**src/rtl/ram_arbiter.sv**
```systemverilog
// Two-requester round-robin arbiter and sequencer for a single-port synchronous RAM.
// One transaction at a time; RAM strobes are registered, read data returns to its issuer.
module ram_arbiter #(
   parameter int ADDR_W = 4,
   parameter int DATA_W = 8,
   parameter int RD_LAT = 1
) (
   input  logic              clk,
   input  logic              rst_n,
   input  logic              req0_valid,
   input  logic              req0_we,
   input  logic [ADDR_W-1:0] req0_addr,
   input  logic [DATA_W-1:0] req0_wdata,
   output logic              req0_ready,
   output logic              rsp0_valid,
   output logic [DATA_W-1:0] rsp0_rdata,
   input  logic              req1_valid,
   input  logic              req1_we,
   input  logic [ADDR_W-1:0] req1_addr,
   input  logic [DATA_W-1:0] req1_wdata,
   output logic              req1_ready,
   output logic              rsp1_valid,
   output logic [DATA_W-1:0] rsp1_rdata,
   output logic [ADDR_W-1:0] ram_addr,
   output logic [DATA_W-1:0] ram_data_in,
   output logic              ram_we,
   output logic              ram_re,
   input  logic [DATA_W-1:0] ram_data_out
);

   localparam int CNT_W = $clog2(RD_LAT + 1);

   typedef enum logic [2:0] {IDLE, WR, RD, RD_WAIT, RESP} state_t;

   state_t            state, state_nxt;
   logic              last_grant;
   logic              owner;
   logic              grant;
   logic              hs;
   logic              sel_we;
   logic [ADDR_W-1:0] sel_addr;
   logic [DATA_W-1:0] sel_wdata;
   logic [CNT_W-1:0]  cnt;
   logic [DATA_W-1:0] rsp_data;

   always_comb begin
      grant = 1'b0;
      if (req0_valid && req1_valid)
         grant = ~last_grant;
      else if (req1_valid)
         grant = 1'b1;

      // ready is gated by rst_n so it reads 0 while reset is held
      hs = rst_n && (state == IDLE) && (req0_valid || req1_valid);
      req0_ready = hs && !grant;
      req1_ready = hs && grant;

      sel_we    = grant ? req1_we    : req0_we;
      sel_addr  = grant ? req1_addr  : req0_addr;
      sel_wdata = grant ? req1_wdata : req0_wdata;

      state_nxt = state;
      case (state)
         IDLE:    if (hs) state_nxt = sel_we ? WR : RD;
         WR:      state_nxt = IDLE;
         RD:      state_nxt = RD_WAIT;
         RD_WAIT: if (cnt == CNT_W'(1)) state_nxt = RESP;
         RESP:    state_nxt = IDLE;
         default: state_nxt = IDLE;
      endcase
   end

   always_ff @(posedge clk or negedge rst_n) begin
      if (!rst_n) begin
         state       <= IDLE;
         last_grant  <= 1'b1;
         owner       <= 1'b0;
         cnt         <= '0;
         rsp_data    <= '0;
         ram_addr    <= '0;
         ram_data_in <= '0;
         ram_we      <= 1'b0;
         ram_re      <= 1'b0;
      end else begin
         state  <= state_nxt;
         ram_we <= (state_nxt == WR);
         ram_re <= (state_nxt == RD);
         if (hs) begin
            last_grant  <= grant;
            owner       <= grant;
            ram_addr    <= sel_addr;
            ram_data_in <= sel_wdata;
         end
         if (state == RD)
            cnt <= CNT_W'(RD_LAT);
         else if (state == RD_WAIT)
            cnt <= cnt - CNT_W'(1);
         if (state == RD_WAIT && cnt == CNT_W'(1))
            rsp_data <= ram_data_out;
      end
   end

   assign rsp0_valid = (state == RESP) && !owner;
   assign rsp1_valid = (state == RESP) && owner;
   assign rsp0_rdata = rsp_data;
   assign rsp1_rdata = rsp_data;

endmodule

```
**config.mk**
```make
export PLATFORM = asap7
export DESIGN_NAME = ram_arbiter
export DESIGN_NICKNAME = d
export VERILOG_FILES = /design/src/rtl/ram_arbiter.sv
export SDC_FILE = /design/constraint.sdc
export NUM_CORES = 1
export LEC_CHECK = 0
export BUFFER_PORTS_ARGS = -buffer_cell BUFx3_ASAP7_75t_R
export CORE_MARGIN = 1
export CORE_UTILIZATION = 53
export CORNER = BC
export DETAILED_ROUTE_END_ITERATION = 8
export PLACE_DENSITY = 0.87
export SYNTH_ARGS = -nofsm -noshare
export SYNTH_HDL_FRONTEND = slang
export SYNTH_SLANG_ARGS = --single-unit
```
**constraint.sdc**
```tcl
# times in ps, capacitances in fF
create_clock -name clk -period 300 [get_ports clk]
set_clock_uncertainty 10 [all_clocks]
set_input_delay 15 -clock clk [delete_from_list [all_inputs] [get_ports clk]]
set_output_delay 15 -clock clk [all_outputs]
set_load 3 [all_outputs]
```
# Yosys cells after proc, flatten, opt, wreduce, memory -nomap -nowiden
# Index checks and enable logic that the tools add are counted.
# op_classes
add_sub_neg,1
n_eq_ne,5
n_mux,11
bitwise_logic,1
n_reduce_logical,13
# ops
cell,n
3-bit by 2-bit == test with 1-bit output (second input constant),3
3-bit case mux with 3 select lines,1
1-bit logical AND,8
8-bit two-way mux,1
3-bit two-way mux,2
1-bit two-way mux,5
4-bit two-way mux,1
3-bit by 1-bit == test with 1-bit output (second input constant),1
3-bit == test (second input constant),1
3-bit logical NOT,1
1-bit logical NOT,2
2-bit two-way mux,1
2-bit nonzero test,1
1-bit logical OR,1
1-bit inverter,1
1-bit subtractor (second input constant),1
# totals
register_bits,28
input_bits,38
wordCells,40

# Logic depth before layout (Yosys ltp)
# depth
ltp_word,7
ltp_mapped,6
depth_no_buf,5

# Least setup slack after synthesis
# OpenSTA, ideal clock, no wires.
# synth_path
kind,register -> register
startpoint,register state[1]
endpoint,register ram_addr[0]
arrival_time_ps,149.0
required_time_ps,275.3
setup_slack_ps,126.3
stages_incl_launch_ff,6
path_cell_list,DFFASRHQNx1 AND4x2 OAI21x1 BUFx6f NAND2x1 OA21x2
# synth_via
elab_chain_len,3
# synth_rtl
element,line_no,rtl
from (decl),35,"state_t state, state_nxt;"
from (signal assigned),85,state <= state_nxt;
3-bit logical NOT,54,hs = rst_n && (state == IDLE) && (req0_valid || req1_valid);
1-bit logical AND (2 in series),54,
to (signal assigned),91,ram_addr <= sel_addr;
to (decl),24,"output logic [ADDR_W-1:0] ram_addr,"
# Every way passes these cells.
# A chain may end at the register's enable or synchronous reset.

# Worst setup path after layout
# layout_path
startpoint,register last_grant
endpoint,output req1_ready
# layout_via
elab_chain_len,3
# layout_rtl
element,line_no,rtl
from (decl),36,logic last_grant;
from (signal assigned),89,last_grant <= grant;
1-bit inverter,49,grant = ~last_grant;
1-bit two-way mux,48,if (req0_valid && req1_valid)
1-bit logical AND,56,req1_ready = hs && grant;
to (decl),21,"output logic req1_ready,"
# Every way passes these cells.

==> flow_summary.toml <==
[placed_design]
place_ws_ps = 88.90
place_area_sq_um = 29.12
dp_hpwl_microns = 351.7
port_buffers = 71
place_congestion = 0.5112

[timing]
hold_ws_ps = 0.2784
fin_tns_setup_ps = 0
min_period_over_period = 0.8607
rsz0062_at_grt = "no"
tightest_slew_ps = 94.90
fin_crit_ps = 258.2
max_freq_mhz = 3873
final-hold-violation-count = 0
maxSlewViolCount = 0
worst_slack_ps = 41.78
slew-limit-headroom = 0.7034
setup_viol = 0

[detailed_routing]
routed_wl_microns = 505
vias = 1894
wl_m3_microns = 245
drtPass1Iterations = 2
wl_m2_microns = 165
drc = 0
vias_per_cell = 5.846
wl_m4_microns = 62
antenna_left = 0
drtIter0Drc = 19
wire_per_inst_microns = 1.559

[die]
ios = 72
core_area_sq_um = 39.23
die_w_microns = 8.376
die_y_microns = 8.376
initial_core_util = 0.5492
dieArea_sq_um = 70.16
fp-row-count = 23

[logic_synthesis]
syn-mean-instance-area_sq_um = 0.1373
ys_ff_latch = 28
synthCells = 157
yosysWarnings = 1
ys_types = 19
ys_seq_area_frac = 0.4926
syn-cell-area_sq_um = 21.55

[clock_network]
clk_path_buf_depth = 2
clk_latency_ps = 38
cts_root_buf = "BUFx2"
cts_resized = 0
clk_pin_slew_ps = 33
cts_inserted_buffers = 3
ctsHoldBuffers = 31
htreeDepth = 1
cts_setup_buffers = 0
clkSinkCount = 28
cts_tree = "done"

[global_route]
grt_pass1_wl_microns = 826
grt_pass1_vias = 1805
grt_max_degree = 29
grt.overflow.total = 0
track_usage = 0.09229

[finish]
drive_gt1_frac = 0.5612
design_area_sq_um = 31.92
nNetsFinal = 317
antenna_cells = 0
fill_cells = 202
layout.area.seq_sq_um = 10.61
multi_input_area_sq_um = 8.369
syn_to_final_growth_pct = 48.11

[worst_setup_path]
required_ps = 275
critPathMaxStageDelay_ps = 77
crit_buf_inv = 2
critPathMaxFanout = 16
startpoint_type = "flop"
critPathArrivalTime_ps = 233
path_delay_family = "flip-flops"
crit_type = "reg -> out"
crit_chain = "OAI21x1 > OR2x4 > INVx1 > BUFx3"
crit_path_end_kind = "output port"
cp_slowest_cell = "DFFASRHQNx1"

[power_and_ir_drop]
internal_power_uw = 476.7
power_uw = 767.8
p_switching_uw = 291.1
powerDensity_mw_per_mm2 = 24060
seqPwrFrac = 0.364
p_leak_uw = 0.01659
switching_share = 0.3792
comb_power_share = 0.545
clkPwrFrac = 0.090
ir_drop_mv = 7.311

[job]
max_cap_violations = 0

[min_path]
hp-class = "in -> async"

[run_status]
outcome = "complete, no violations"
## metal layers
| layer | vias up | track usage | part of all wire |
|---|---|---|---|
| M7 | - | 0 | 0 |
| M6 | 0 | 0 | 0 |
| M5 | 0 | 0.04222 | 0.061 |
| M4 | 31 | 0.03541 | 0.12 |
| M3 | 150 | 0.1920 | 0.49 |
| M2 | 995 | 0.1845 | 0.33 |
| M1 | 718 | - | - |
## layout make-up
cell class | instances | area share
multi-input combinational | 85 | 0.2622
sequential | 28 | 0.3326
tie | 28 | 0.03837
inverter | 28 | 0.03974
tap | 46 | 0.04203
timing repair buffer | 105 | 0.2727
clock buffer | 4 | 0.01233
## layout by cell type, fill, tap and decap left out, drive strengths merged
cell type / count
NAND2: 12
TIEHI: 28
AND2: 9
AND4: 3
OAI21: 4
OR2: 3
BUF: 109
AO21: 21
INV: 28
DFFASRHQN: 28
OA21: 16
OA211: 14
NOR2: 1
OR4: 1
AOI21: 1
## per-stage QoR
step | utilization | instances
floorplan | - | 184
finish | 0.8135 | 324
CTS | 0.8097 | 322
detailed placement | 0.7421 | 287
global placement | 0.7421 | 287
global route | 0.8135 | 324
## kinds of logic (layout without fill, tap and decap cells)
group / count (synthesis) / in the layout / synth area share
DFF: 28 / 28 / 0.4926
buffers and inverters: 43 / 137 / 0.1171
and+or+nand+nor: 29 / 29 / 0.1245
other: 1 / 28 / 0.002030
AOI/OAI and AO/OA: 56 / 56 / 0.2639
## synthesized netlist by cell type (all sizes together)
| cell | count | area [sq um] |
|---|---|---|
| NAND2 | 12 | 1.050 |
| AND4 | 3 | 0.3499 |
| NOR2 | 1 | 0.08748 |
| AO21 | 21 | 1.837 |
| BUF | 15 | 1.254 |
| TIEHI | 1 | 0.04374 |
| AND2 | 9 | 0.7873 |
| AOI21 | 1 | 0.1166 |
| OAI21 | 4 | 0.4666 |
| OR4 | 1 | 0.1166 |
| OR2 | 3 | 0.2916 |
| OA211 | 14 | 1.633 |
| DFFASRHQN | 28 | 10.61 |
| OA21 | 16 | 1.633 |
| INV | 28 | 1.268 |
## worst paths after layout
check	end	slack, ps	startpoint	cells past startpoint
max in group asynchronous	last_grant$_DFFE_PN1P_	236	rst_n	3
min	ram_data_in[5]$_DFFE_PN0P_	0.3	rst_n	3
max reg2reg	ram_addr[1]$_DFFE_PN0P_	93	state[1]$_DFF_PN0_	5
min reg2reg	owner$_DFFE_PN0P_	33	owner$_DFFE_PN0P_	1
max	req1_ready	42	last_grant$_DFFE_PN1P_	4
min in group clk	owner$_DFFE_PN0P_	3	req1_valid	3
## registers in the layout, indices dropped and copies added, names as in the netlist
name         flops
ram_re           1
ram_addr         4
last_grant       1
owner            1
rsp0_rdata       8
ram_data_in      8
ram_we           1
cnt              1
state            3
## power groups by stage
stage	clock network [uW]	logic, uW	registers, uW
2_1_floorplan	0	299	272
3_3_place_gp	0	403	283
3_5_place_dp	0	407	284
4_1_cts	70.1	417	279
5_1_grt	73.0	434	284
6_report	69.5	419	280
## tightest hold or removal path: cells and delay by family
kind,cells,cell delay (ps)
buf+inv,3,64
Note: power is estimated with default switching activity, not from simulation.
